<file path="src/rtl/seq_alu.sv">
// Registered multi-cycle ALU: eight single-cycle ops plus iterative unsigned MUL/DIVU/REMU.
// Operands are taken on a start/busy/done handshake; result and flags hold until next done.
module seq_alu #(
  parameter int unsigned DATA_WIDTH = 16
) (
  input  logic                  clk,
  input  logic                  rst_n,
  input  logic                  start,
  input  logic [3:0]            op,
  input  logic [DATA_WIDTH-1:0] a,
  input  logic [DATA_WIDTH-1:0] b,
  output logic                  busy,
  output logic                  done,
  output logic [DATA_WIDTH-1:0] result,
  output logic                  C,
  output logic                  L,
  output logic                  F,
  output logic                  Z,
  output logic                  N
);

  localparam int unsigned W  = DATA_WIDTH;
  localparam int unsigned SW = $clog2(DATA_WIDTH);

  localparam logic [3:0] OpAdd  = 4'd0;
  localparam logic [3:0] OpSub  = 4'd1;
  localparam logic [3:0] OpAnd  = 4'd2;
  localparam logic [3:0] OpOr   = 4'd3;
  localparam logic [3:0] OpXor  = 4'd4;
  localparam logic [3:0] OpNot  = 4'd5;
  localparam logic [3:0] OpLsh  = 4'd6;
  localparam logic [3:0] OpAsh  = 4'd7;
  localparam logic [3:0] OpMul  = 4'd8;
  localparam logic [3:0] OpDivu = 4'd9;
  localparam logic [3:0] OpRemu = 4'd10;

  localparam logic [SW:0] CntInit = DATA_WIDTH[SW:0];
  localparam logic [SW:0] CntOne  = {{SW{1'b0}}, 1'b1};

  typedef enum logic {StIdle, StRun} state_e;

  state_e        r_state, w_state_nxt;
  logic [SW:0]   r_cnt;
  logic [3:0]    r_op;
  logic [W-1:0]  r_acc, r_lo, r_opnd;
  logic [W-1:0]  r_result;
  logic          r_done, r_c, r_l, r_f, r_z, r_n;

  logic          w_accept, w_iter_op, w_last;

  // ---------------------------------------------------------------------------
  // Single-cycle datapath
  // ---------------------------------------------------------------------------
  logic [W:0]    w_sum, w_diff;
  logic [SW-1:0] w_amt;
  logic [W-1:0]  w_shl, w_shr, w_sar;
  logic [W-1:0]  w_alu_res;
  logic          w_alu_c, w_alu_l, w_alu_f, w_alu_n;

  assign w_sum  = {1'b0, a} + {1'b0, b};
  assign w_diff = {1'b0, a} - {1'b0, b};
  // Low bits of |b| only depend on the low bits of b in two's complement.
  assign w_amt  = b[W-1] ? (~b[SW-1:0] + 1'b1) : b[SW-1:0];
  assign w_shl  = a << w_amt;
  assign w_shr  = a >> w_amt;
  assign w_sar  = $signed(a) >>> w_amt;

  always_comb begin
    w_alu_res = '0;
    w_alu_c   = 1'b0;
    w_alu_l   = 1'b0;
    w_alu_f   = 1'b0;
    w_alu_n   = 1'b0;
    case (op)
      OpAdd: begin
        w_alu_res = w_sum[W-1:0];
        w_alu_c   = w_sum[W];
        w_alu_f   = (a[W-1] == b[W-1]) && (w_sum[W-1] != a[W-1]);
      end
      OpSub: begin
        w_alu_res = w_diff[W-1:0];
        w_alu_c   = w_diff[W];
        w_alu_l   = w_diff[W];
        w_alu_f   = (a[W-1] != b[W-1]) && (w_diff[W-1] != a[W-1]);
        w_alu_n   = ((a[W-1] == b[W-1]) && w_diff[W-1]) || (a[W-1] && !b[W-1]);
      end
      OpAnd:   w_alu_res = a & b;
      OpOr:    w_alu_res = a | b;
      OpXor:   w_alu_res = a ^ b;
      OpNot:   w_alu_res = ~a;
      OpLsh:   w_alu_res = b[W-1] ? w_shr : w_shl;
      OpAsh:   w_alu_res = b[W-1] ? w_sar : w_shl;
      default: w_alu_res = '0;
    endcase
  end

  // ---------------------------------------------------------------------------
  // Iterative datapath: r_acc/r_lo form the product (MUL) or remainder/quotient (DIV)
  // ---------------------------------------------------------------------------
  logic [W:0]   w_madd, w_rsh;
  logic [W-1:0] w_rsub;
  logic         w_ge;
  logic [W-1:0] w_step_acc, w_step_lo;
  logic [W-1:0] w_fin_res;
  logic         w_fin_c, w_fin_f;

  assign w_madd = {1'b0, r_acc} + (r_lo[0] ? {1'b0, r_opnd} : '0);
  assign w_rsh  = {r_acc, r_lo[W-1]};
  assign w_ge   = w_rsh >= {1'b0, r_opnd};
  // When w_ge holds, the true difference fits in W bits.
  assign w_rsub = w_rsh[W-1:0] - r_opnd;

  always_comb begin
    if (r_op == OpMul) begin
      w_step_acc = w_madd[W:1];
      w_step_lo  = {w_madd[0], r_lo[W-1:1]};
    end else begin
      w_step_acc = w_ge ? w_rsub : w_rsh[W-1:0];
      w_step_lo  = {r_lo[W-2:0], w_ge};
    end
  end

  always_comb begin
    w_fin_res = (r_op == OpRemu) ? w_step_acc : w_step_lo;
    w_fin_c   = (r_op == OpMul) && (w_step_acc != '0);
    w_fin_f   = (r_op != OpMul) && (r_opnd == '0);
  end

  // ---------------------------------------------------------------------------
  // Control FSM
  // ---------------------------------------------------------------------------
  assign w_accept  = (r_state == StIdle) && start;
  assign w_iter_op = (op == OpMul) || (op == OpDivu) || (op == OpRemu);
  assign w_last    = (r_cnt == CntOne);

  always_ff @(posedge clk or negedge rst_n) begin
    if (!rst_n) r_state <= StIdle;
    else        r_state <= w_state_nxt;
  end

  always_comb begin
    w_state_nxt = r_state;
    case (r_state)
      StIdle:  if (w_accept && w_iter_op) w_state_nxt = StRun;
      StRun:   if (w_last) w_state_nxt = StIdle;
      default: w_state_nxt = StIdle;
    endcase
  end

  always_comb begin
    busy = (r_state == StRun);
  end

  // ---------------------------------------------------------------------------
  // Operand, step and result registers
  // ---------------------------------------------------------------------------
  always_ff @(posedge clk or negedge rst_n) begin
    if (!rst_n) begin
      r_cnt    <= '0;
      r_op     <= '0;
      r_acc    <= '0;
      r_lo     <= '0;
      r_opnd   <= '0;
      r_result <= '0;
      r_done   <= 1'b0;
      r_c      <= 1'b0;
      r_l      <= 1'b0;
      r_f      <= 1'b0;
      r_z      <= 1'b0;
      r_n      <= 1'b0;
    end else begin
      r_done <= 1'b0;
      if (w_accept) begin
        if (w_iter_op) begin
          r_op   <= op;
          r_cnt  <= CntInit;
          r_acc  <= '0;
          r_lo   <= (op == OpMul) ? b : a;
          r_opnd <= (op == OpMul) ? a : b;
        end else begin
          r_result <= w_alu_res;
          r_c      <= w_alu_c;
          r_l      <= w_alu_l;
          r_f      <= w_alu_f;
          r_z      <= (w_alu_res == '0);
          r_n      <= w_alu_n;
          r_done   <= 1'b1;
        end
      end else if (r_state == StRun) begin
        r_acc <= w_step_acc;
        r_lo  <= w_step_lo;
        r_cnt <= r_cnt - 1'b1;
        if (w_last) begin
          r_result <= w_fin_res;
          r_c      <= w_fin_c;
          r_l      <= 1'b0;
          r_f      <= w_fin_f;
          r_z      <= (w_fin_res == '0);
          r_n      <= 1'b0;
          r_done   <= 1'b1;
        end
      end
    end
  end

  assign done   = r_done;
  assign result = r_result;
  assign C      = r_c;
  assign L      = r_l;
  assign F      = r_f;
  assign Z      = r_z;
  assign N      = r_n;

endmodule
</file>
<file path="config.mk">
export PLATFORM = ihp-sg13g2
export DESIGN_NAME = seq_alu
export DESIGN_NICKNAME = d
export VERILOG_FILES = /design/src/rtl/seq_alu.sv
export SDC_FILE = /design/constraint.sdc
export NUM_CORES = 1
export LEC_CHECK = 0
export BUFFER_PORTS_ARGS = -buffer_cell sg13g2_buf_1
export CORE_ASPECT_RATIO = 0.6
export CORE_UTILIZATION = 36
export DETAILED_ROUTE_END_ITERATION = 8
export PLACE_DENSITY_LB_ADDON = 0.08
export SLEW_MARGIN = 10
export SYNTH_ARGS = -nofsm -noshare
export SYNTH_HDL_FRONTEND = slang
export SYNTH_SLANG_ARGS = --single-unit
</file>
<file path="constraint.sdc">
create_clock -name clk -period 3.06 [get_ports clk]
set_clock_uncertainty 0.05 [all_clocks]
set_input_delay 0.459 -clock clk [delete_from_list [all_inputs] [get_ports clk]]
set_output_delay 0.459 -clock clk [all_outputs]
set_load 0.01 [all_outputs]
</file>
### After elaboration in Yosys (flattened, before gate mapping)

Index checks and enable logic that the tools add are counted.

* register bits: 80
* word-level logic and storage cells: 124
* output and inout bits: 23

* reductions and logical operators: 22
* shift operators: 3
* order comparisons: 1
* bitwise operators: 6
* $add $sub $neg: 6
* equality and inequality tests: 20
* multiplexer cells: 53

Operators by type and width (number)
* $mux W16: 19
* $pmux W16 S8: 1
* $logic_not A16 Y1: 3
* $add A16 B16 Y17: 2
* $mux W1: 26
* $eq A4 B4 Y1 const B: 5
* $ge A17 B16 Y1: 1
* $sub A16 B16 Y17: 1
* $and A16 B16 Y16: 1
* $eq A4 B3 Y1 const B: 4
* $not A16 Y16: 1
* $or A16 B16 Y16: 1
* $reduce_bool A16 Y1: 1
* $shl A16 B4 Y16: 1
* $shr A16 B4 Y16: 1
* $sshr A16 B4 Y16: 1
* $sub A16 B16 Y16: 1
* $xor A16 B16 Y16: 1
* $mux W5: 3
* $eq A4 B2 Y1 const B: 2
* $logic_and A1 B1 Y1: 8
* $pmux W1 S2: 3
* $eq A5 B1 Y1 const B: 1
* $sub A5 B1 Y5 const B: 1
* 16 further kinds: 22

### Logic depth before layout (Yosys ltp)

Gate-level depths: netlist of the first run.

* word-level depth: 9
* mapped depth: 17

### Worst setup path after synthesis of the first run

No wires, ideal clock.

* path type: input-to-reg
* start: input port b[0]
* end: register r_z, in the netlist Z
* cell stages on the path: 16
* library setup time: 0.121 ns
* data arrival time: 2.314 ns
* required time: 2.889 ns
* slack: 0.575 ns
* path through: buf_4 -> and2_1 -> buf_2 -> xnor2_1 -> buf_2 -> buf_4 -> mux2_1 -> mux2_1 -> or2_1 -> a221oi_1 -> nand4_1 -> nor4_1 -> nand4_1 -> or4_1 -> or4_1 -> nand3_1

* word-level cells in the longest chain between the ends: 9
* elaborated cells between the ends (all ways): 17
* those cells by class: 3 x add/sub; 3 x shift; 6 x mux; 4 x bitwise; 1 x reduce/logical

RTL lines
* start: declaration: line 11 `input logic [DATA_WIDTH-1:0] b,`
* $not A4 Y4: line 63 `assign w_amt = b[W-1] ? (~b[SW-1:0] + 1'b1) : b[SW-1:0];`
* $add A4 B1 Y4: line 63
* $mux W4: line 63
* $shl A16 B4 Y16, or another cell as far along: line 64 `assign w_shl = a << w_amt;`
* $mux W16 (on tied branches): line 92, 91
* $pmux W16 S8 (*): line 74 `case (op)`
* $logic_not A16 Y1 (*): line 185 `r_z <= (w_alu_res == '0);`
* $mux W1 (*): line 174 `if (w_iter_op) begin`
* $mux W1 (*): line 173 `if (w_accept) begin`
* end signal: assignment: line 185
* end signal: assignment: line 198 `r_z <= (w_fin_res == '0);`
* end: declaration: line 47 `logic r_done, r_c, r_l, r_f, r_z, r_n;`

Mark *: on every way between the ends. The rest lies on a longest branch, timed or not. The select of a mux whose other input is x is not followed.
A chain may end at the register's enable or synchronous reset.

### Worst setup path in the final report of the first run

* start: register r_opnd[6]
* end: register r_z, in the netlist Z

* word-level cells in the longest chain between the ends: 8
* elaborated cells between the ends (all ways): 12
* those cells by class: 2 x add/sub; 1 x order compare; 8 x mux; 1 x reduce/logical

RTL lines
* start: declaration: line 45 `logic [W-1:0] r_acc, r_lo, r_opnd;`
* start signal: assignment: line 179 `r_opnd <= (op == OpMul) ? a : b;`
* $mux W16, or another cell as far along: line 107 `assign w_madd = {1'b0, r_acc} + (r_lo[0] ? {1'b0, r_opnd} : '0);`
* $add A16 B16 Y17 or $mux W16 (tied branches): line 107, 118
* $mux W16: line 114 `if (r_op == OpMul) begin`
* $mux W16 (*): line 124 `w_fin_res = (r_op == OpRemu) ? w_step_acc : w_step_lo;`
* $logic_not A16 Y1 (*): line 198
* $mux W1 (*): line 193 `if (w_last) begin`
* $mux W1 (*): line 189 `end else if (r_state == StRun) begin`
* $mux W1 (*): line 173

Marked as above.

==> results of run 1 <==
## worst register-to-register path: cells and delay by family, from the launching register on
family | cells | stage delay [ps]
AND/OR/NAND/NOR | 8 | 1040
buffers and inverters | 5 | 860
flip-flops | 1 | 330
AO/OA/AOI/OAI | 3 | 290
multiplexers | 1 | 220
## metal layers
| layer | vias to the layer above | track usage (%) | share of wire (%) |
|---|---|---|---|
| Metal1 | 6837 | - | - |
| Metal5 | - | 0.525 | 1.7 |
| Metal3 | 384 | 27.1 | 61 |
| Metal2 | 6614 | 19.2 | 36 |
| Metal4 | 56 | 0.164 | 2.3 |
## flip-flops by register name, summed over array words and instances, names as in the netlist, 4 cells and up
name	count
r_acc	16
r_cnt	5
r_opnd	16
r_op	4
result	16
r_lo	16
## per-stage QoR
step / hold WS [ps] / utilization [%] / cell area [um2]
after floorplan: 214 / - / 21700
after global placement: 224 / 37.5 / 22000
after detailed placement: 227 / 37.5 / 22000
after CTS: 235 / 38.8 / 22800
after global routing: 254 / 38.9 / 22800
final: 229 / 38.9 / 22800
## where the power goes
part,internal (W),switching [W]
logic,0.00210,0.00359
clock network,0.000801,0.000377
registers,0.00211,0.000379
total,0.00501,0.00434
## worst paths after layout
kind,end,cells past startpoint
setup / recovery,Z,17
hold / removal,result[6],2
setup reg to reg,Z,17
hold reg to reg,result[6],2
max in group asynchronous,r_acc[15],4
min in group asynchronous,r_opnd[7],1
## cell families after synthesis
group           count (synthesis)
simple gates                  779
mux                            75
xor+xnor                       83
compound gates                539
buf+inv                       338
flops                          80
## final cells by class
cell class	count	area, um2	area share, %
clock buffer	17	771	3.38
inverter	85	475	2.08
multi-input combinational	1476	15000	65.8
sequential	80	3920	17.2
timing repair buffer	347	2630	11.5
## cells in the final DEF, fill, tap and decap left out, drive strengths merged
| cell type | Yosys | final |
|---|---|---|
| nor2b | 54 | 54 |
| a221oi | 60 | 60 |
| nand4 | 28 | 28 |
| nand3b | 5 | 5 |
| and3 | 8 | 8 |
| nor2 | 175 | 175 |
| nor3 | 70 | 70 |
| and4 | 4 | 4 |
| buf | 253 | 364 |
| a21o | 50 | 50 |
| xnor2 | 66 | 66 |
| xor2 | 17 | 17 |
| a21oi | 157 | 157 |
| a22oi | 65 | 65 |
| and2 | 49 | 49 |
| nand2b | 52 | 52 |
| or3 | 15 | 15 |
| inv | 85 | 85 |
| dfrbpq | 80 | 80 |
| nand2 | 187 | 187 |
| mux4 | 5 | 5 |
| mux2 | 70 | 70 |
| or2 | 24 | 24 |
| o21ai | 207 | 207 |
| or4 | 10 | 10 |
| nand3 | 57 | 57 |
| nor4 | 41 | 41 |
==> results.tsv, run 1 <==
metric	value	unit
outcome	complete, but fails checks	
failing checks	max-fanout violations	
simple-gate share of the synthesized area	31.2	%
number of synthesized register bits	80	
most frequent cell after synthesis	o21ai_1	
total grt overflow	0	
post-CTS sizing	0	
Metal4 WL	1.69	mm
Seq/Total Area, Yosys	18.0	%
area delta synth->final	4.85	%
final worst setup slack	143	ps
Worst path top cell family by delay	simple AND/OR/NAND/NOR gates	
P per Cell Area	410	mW/mm2
Starting Density	37.1	%
post-synthesis mux area share	6.72	%
CP Launch Point	r_opnd[6]	
TNS Setup	0	ps
Yosys top cell area share	18.0	%
crit path capture type	register	
die area	0.0794	mm2
cell count after synthesis	1894	
initial antenna violation count	0	
Finished Layout Cells	2005	
post-cts hold buffer count	0	
slowest cell delay on critical path	330	ps
Slew Limit Fails	0	
CTS tree	built	
Worst path slowest cell	dfrbpq_1	
Metal2 WL	26.3	mm
largest family of logic cells by synthesized area	simple AND/OR/NAND/NOR gates	
Compound-Gate Fraction of Synth Area	25.5	%
Post-CTS Setup Inserts	0	
routability-driven placement congestion ratio	0.590	
Routed Antenna Nets	0	
WP data arrival	2960	ps
Die W	352	um
clock root buffer	buf_16	
Worst Hold Class	register to register	
max-cap violations	0	
Post-synth top cells	207 x o21ai_1, 187 x nand2_1, 174 x nor2_1	
worst rel slew slack	73.1	%
Peak Freq	343	MHz
Final min period	2920	ps
Starting DRT DRC Count	841	
Remaining DRCs	0	
number of fill cells	3975	
CP required	3110	ps
HP Start	result[6]	
VDD IR max	0.0113	V
Final setup viols	0	
Synth area leaders	dfrbpq_1 18%, o21ai_1 8.6%, a21oi_1 6.3%	
Netlist cell types	39	
pins over their fanout limit	1	
CP bufs+invs	5	
Clk Latency, worst-skew pair	220	ps
Net Count, Synth	1933	
vias per inst	6.93	
Synth Flop Type	dfrbpq_1	
unrepaired setup endpoints after global routing	false	
Tapcells	0	
DR WL Metal3	44.8	mm
placed cells	1987	
average wire per standard cell	36.9	um
Power, Total	0.00936	W
Pre-Repair DR Iteration Count	6	
Nets	2046	
worst-path maximum fanout	8	
largest net degree at the start of global routing	17	
critical path's most frequent cell	nand4_1	
Final Hold Fails	0	
die height	225	um
Core ar.	0.0587	mm2
# clock sinks	80	
internal reg-to-reg setup slack	140	ps
Synth Area per Inst	11.5	um2
synthesized cell area	0.0217	mm2
Bufs on Longest Clock Path	2	
Setup crit start kind	register	
share of cells above drive strength 1	3.59	%
PortBufs	61	
vias in the first global route	14500	
CP Class	register to register	
xor and xnor fraction of the mapped netlist area	5.54	%
Synthesis Warnings	1	
Clock transition at path regs	30	ps
Slew @ Worst Pin	674	ps
Row Count	49	
global-route wire length before repair	108	mm
fin crit share	95.3	%
pre-CTS WS	-9.42	ps
IO Pins	62	
CTS Buf Count	17	
leak pwr	2310	nW
H-tree levels	4	
final WL	74.0	mm
Yosys top cell by area	dfrbpq_1	
All-Layer GR Usage	12.0	%
cell-by-cell trace of the critical path	buf_1 -> nand2b_1 -> and4_1 -> nand4_1 -> a21oi_2 -> buf_8 -> nor4_1 -> buf_2 -> or2_1 -> buf_2 -> buf_1 -> mux2_1 -> a22oi_1 -> nand4_1 -> a21oi_1 -> nand4_1 -> nand3_1	
Reg-to-Reg Start	r_opnd[6]	
Post-DP HPWL	63.2	mm
n_diodes	0	
Via Count	13900	
Note: power is estimated with default switching activity, not from simulation.
==> run 2, diff against run 1 <==
--- a/config.mk
+++ b/config.mk
@@ -7,7 +7,7 @@
 export LEC_CHECK = 0
 export BUFFER_PORTS_ARGS = -buffer_cell sg13g2_buf_1
 export CORE_ASPECT_RATIO = 0.6
-export CORE_UTILIZATION = 36
+export CORE_UTILIZATION = 59
 export DETAILED_ROUTE_END_ITERATION = 8
 export PLACE_DENSITY_LB_ADDON = 0.08
 export SLEW_MARGIN = 10
==> run 2 against run 1 <==
Compared with the run above: the run now ends clean; non-clock buffer count shrank 27; critical path depth shrank 3; die area is 35% lower.
==> results.tsv, run 2 (same netlist as run 1, synthesis figures left out) <==
metric	value	unit	change
Worst Hold Class	register to register		
worst rel slew slack	80.1	%	+7.0 points
Row Count	38		-22%
TNS Setup	0	ps	unchanged
Slew Limit Fails	0		unchanged
area delta synth->final	3.80	%	
Starting DRT DRC Count	1157		+38%
vias in the first global route	14400		-0.55%
largest net degree at the start of global routing	9		-8
WHS	237	ps	+7.70 ps
IO Pins	62		unchanged
worst setup path endpoint	Z		
Final Hold Fails	0		unchanged
Core ar.	0.0355	mm2	-39%
unrepaired setup endpoints after global routing	false		
initial antenna violation count	0		unchanged
Final setup viols	0		unchanged
n_diodes	0		unchanged
final worst setup slack	129	ps	-14.6 ps
RR Endpoint	Z		
Remaining DRCs	0		unchanged
fin crit share	95.8	%	+0.48 points
Pre-Repair DR Iteration Count	5		-1
Final min period	2930	ps	+14.6 ps
leak pwr	900	nW	-61%
reg2reg path depth	14		-3
Post-DP HPWL	54.4	mm	-14%
H-tree levels	4		unchanged
post-CTS sizing	0		unchanged
Nets	2027		-0.93%
CP required	3170	ps	+60 ps
pins over their fanout limit	0		-1
pre-CTS WS	121	ps	+131 ps
Bufs on Longest Clock Path	3		+1
number of fill cells	2013		-49%
Routed Antenna Nets	0		unchanged
worst hold stages	1		-1
Worst path slowest cell	nor4_1		
most common cell after layout, fill and taps aside	buf_1		
internal reg-to-reg setup slack	130	ps	about the same
number of cells on the critical path	14		-3
# clock sinks	80		unchanged
cell-by-cell trace of the critical path	xor2_1 -> nor4_1 -> nand4_1 -> a21oi_2 -> buf_1 -> nor3_1 -> buf_1 -> a221oi_1 -> mux2_1 -> xnor2_1 -> nand3b_1 -> a221oi_1 -> nand4_1 -> nand3_1		
Clk Latency, worst-skew pair	290	ps	+70 ps
vias per inst	7.25		+4.6%
max-cap violations	0		unchanged
slowest cell delay on critical path	360	ps	+30 ps
Worst path top cell family by delay	simple AND/OR/NAND/NOR gates		
CTS tree	built		
final WL	65.4	mm	-12%
die area	0.0520	mm2	-35%
Slew @ Worst Pin	498	ps	-175 ps
die height	184	um	-18%
Setup crit start kind	register		
CTS Buf Count	25		+8
Via Count	14400		+3.6%
crit path capture type	register		
Post-CTS Setup Inserts	0		unchanged
share of cells above drive strength 1	3.73	%	+0.14 points
highest-count cells in the layout ignoring fill and taps	295 x buf_1, 207 x o21ai_1, 187 x nand2_1		
post-cts hold buffer count	0		unchanged
Die W	283	um	-20%
CP bufs+invs	2		-3
routability-driven placement congestion ratio	0.655		+11%
Starting Density	61.2	%	+24 points
worst-path maximum fanout	7		-1
global-route wire length before repair	98.5	mm	-8.6%
total grt overflow	0		unchanged
Reg-to-Reg Start	r_acc[9]		
Tapcells	0		unchanged
Peak Freq	341	MHz	-0.50%
All-Layer GR Usage	16.2	%	+4.2 points
CP Class	register to register		
CP Launch Point	r_acc[9]		
P per Cell Area	409	mW/mm2	-0.33%
outcome	finished, final reports clean		
Clock transition at path regs	30	ps	about the same
average wire per standard cell	32.9	um	-11%
VDD IR max	0.0119	V	+5.4%
WP data arrival	3040	ps	+80 ps
PortBufs	61		unchanged
clock root buffer	buf_8		
## run 2: per-stage QoR
| step | instances | util, % | total power (W) | cell area (um2) |
|---|---|---|---|---|
| floorplan | 1894 | - | 0.00646 | 21700 |
| global placement | 1961 | 61.4 | 0.00768 | 21800 |
| detailed placement | 1961 | 61.4 | 0.00776 | 21800 |
| CTS | 1986 | 63.5 | 0.00896 | 22600 |
| global route | 1986 | 63.6 | 0.00968 | 22600 |
| finish | 1986 | 63.6 | 0.00923 | 22600 |
## run 2: worst min-delay path by stage
stage,startpoint,to,slack [ps]
3_5_place_dp,result[1],result[1],230
2_1_floorplan,r_op[2],r_op[2],210
3_3_place_gp,result[4],result[4],230
6_report,r_op[2],r_op[2],240
4_1_cts,result[1],result[1],230
5_1_grt,result[1],result[1],250
## run 2: cell type report
type | instances | area [um2] | share of cell area [%]
multi-input cells | 1476 | 15000 | 66.5
flip-flops and latches | 80 | 3920 | 17.4
repair buffers | 320 | 2400 | 10.6
clock buffers | 25 | 764 | 3.38
inverters | 85 | 475 | 2.11
## run 2: report_power, final
| group | internal [W] | switching [W] |
|---|---|---|
| clock network | 0.000785 | 0.000374 |
| logic | 0.00207 | 0.00352 |
| registers | 0.00211 | 0.000371 |
| total | 0.00496 | 0.00427 |
## run 2: routing by layer
layer / GRT usage [%] / wire length (um)
Metal4: 0.422 / 3660
Metal3: 33.4 / 37000
Metal5: 1.42 / 1970
Metal2: 28.6 / 22800
==> run 3, diff against run 2 <==
--- a/config.mk
+++ b/config.mk
@@ -10,6 +10,7 @@
 export CORE_UTILIZATION = 59
 export DETAILED_ROUTE_END_ITERATION = 8
 export PLACE_DENSITY_LB_ADDON = 0.08
+export RECOVER_POWER = 50
 export SLEW_MARGIN = 10
 export SYNTH_ARGS = -nofsm -noshare
 export SYNTH_HDL_FRONTEND = slang
==> run 3 against run 2 <==
Compared with the run above: core utilization about the same; critical path depth unchanged; cell area about the same; register-to-register slack about the same; global-route usage unchanged; count of clock-buffer cells in the layout unchanged; clock power about the same; fmax about the same; hold slack about the same; sequential share of layout area about the same; flip-flop and latch count unchanged.
==> results.tsv, run 3 (same netlist as run 1, synthesis figures left out) <==
metric	value	unit	change
outcome	finished, final reports clean		
VDD IR max	0.0119	V	-0.16%
share of cells above drive strength 1	3.68	%	-0.050 points
Via Count	14400		+0.26%
IO Pins	62		unchanged
Starting DRT DRC Count	1131		-2.2%
Setup crit start kind	register		
H-tree levels	4		unchanged
initial antenna violation count	0		unchanged
reg2reg path depth	14		unchanged
TNS Setup	0	ps	unchanged
area delta synth->final	3.79	%	about the same
n_diodes	0		unchanged
clock root buffer	buf_8		
Row Count	38		unchanged
routability-driven placement congestion ratio	0.655		unchanged
Tapcells	0		unchanged
final WL	65.4	mm	about the same
Remaining DRCs	0		unchanged
Routed Antenna Nets	0		unchanged
Final Cell Area	0.0226	mm2	about the same
Post-DP HPWL	54.4	mm	unchanged
worst-path maximum fanout	7		unchanged
max-cap violations	0		unchanged
Power, Total	0.00923	W	about the same
most common cell after layout, fill and taps aside	buf_1		
number of fill cells	2013		unchanged
Clock transition at path regs	30	ps	about the same
average wire per standard cell	32.9	um	about the same
CP Class	register to register		
PortBufs	61		unchanged
vias in the first global route	14400		unchanged
Finished Layout Cells	1986		unchanged
WHS	237	ps	-0.0230 ps
Slew Limit Fails	0		unchanged
Final setup viols	0		unchanged
Final min period	2930	ps	-1.03 ps
HP Start	r_op[2]		
Bufs on Longest Clock Path	3		unchanged
die area	0.0520	mm2	unchanged
post-cts hold buffer count	0		unchanged
unrepaired setup endpoints after global routing	false		
Starting Density	61.2	%	unchanged
global-route wire length before repair	98.5	mm	unchanged
fin crit share	95.8	%	about the same
Pre-Repair DR Iteration Count	5		unchanged
Core ar.	0.0355	mm2	unchanged
hold-critical path endpoint	r_op[2]		
RR Endpoint	Z		
highest-count cells in the layout ignoring fill and taps	296 x buf_1, 207 x o21ai_1, 187 x nand2_1		
All-Layer GR Usage	16.2	%	unchanged
total grt overflow	0		unchanged
# clock sinks	80		unchanged
Worst Hold Class	register to register		
leak pwr	900	nW	about the same
worst hold stages	1		unchanged
CP required	3170	ps	about the same
placed cells	1961		unchanged
placed cell areas	0.0218	mm2	unchanged
Die W	283	um	unchanged
worst rel slew slack	80.1	%	about the same
WP data arrival	3040	ps	about the same
Final Hold Fails	0		unchanged
Peak Freq	341	MHz	about the same
Nets	2027		unchanged
Clk Latency, worst-skew pair	290	ps	about the same
Slew @ Worst Pin	498	ps	+0.0477 ps
CTS Buf Count	25		unchanged
crit path capture type	register		
die height	184	um	unchanged
P per Cell Area	409	mW/mm2	about the same
internal reg-to-reg setup slack	130	ps	about the same
CTS tree	built		
pins over their fanout limit	0		unchanged
Reg-to-Reg Start	r_acc[9]		
largest net degree at the start of global routing	9		unchanged
vias per inst	7.27		+0.26%
[run 3: routing by layer]
layer / up-vias / track usage [%] / routed length (um)
Metal1: 6793 / - / -
Metal2: 6704 / 28.6 / 22700
Metal3: 822 / 33.4 / 36900
Metal4: 117 / 0.422 / 3710
Metal5: - / 1.42 / 2080
[run 3: critical path: stages, from the launching register on]
cell and delay (ps):
dfrbpq_1 280, xor2_1 120, nor4_1 360, nand4_1 200, a21oi_2 190, buf_1 140, nor3_1 130, buf_1 190
a221oi_1 180, mux2_1 200, xnor2_1 200, nand3b_1 140, a221oi_1 170, nand4_1 190, nand3_1 80
[run 3: final cells by class]
cell class	instances	area, um2	area share [%]
clock buffers	25	764	3.38
repair buffers	320	2400	10.6
flip-flops and latches	80	3920	17.4
multi-input cells	1476	15000	66.5
inverters	85	475	2.11
[run 3: repair_timing]
action | 4_1_cts | 5_1_grt
setup buffers | 0 | 0
endpoints found under the setup margin | 0 | 1
resized for setup | 0 | 1
[run 3: how the worst max path moves through the flow]
stage	from	slack [ps]	end
after floorplan	b[0]	570	Z
after global placement	b[15]	170	Z
after detailed placement	b[15]	120	Z
after CTS	r_acc[5]	260	C
after global routing	r_opnd[9]	50	Z
final	r_acc[9]	130	Z
[run 3: through the flow]
step,util [%],worst slack [ps]
after global routing,63.6,50.0
after CTS,63.5,261
after detailed placement,61.4,121
after global placement,61.4,167
final,63.6,130
after floorplan,-,575
[run 3: report_power, final]
| part | internal (W) | switching, W |
|---|---|---|
| clock network | 0.000785 | 0.000377 |
| registers | 0.00211 | 0.000371 |
| logic | 0.00207 | 0.00352 |
| total | 0.00496 | 0.00426 |
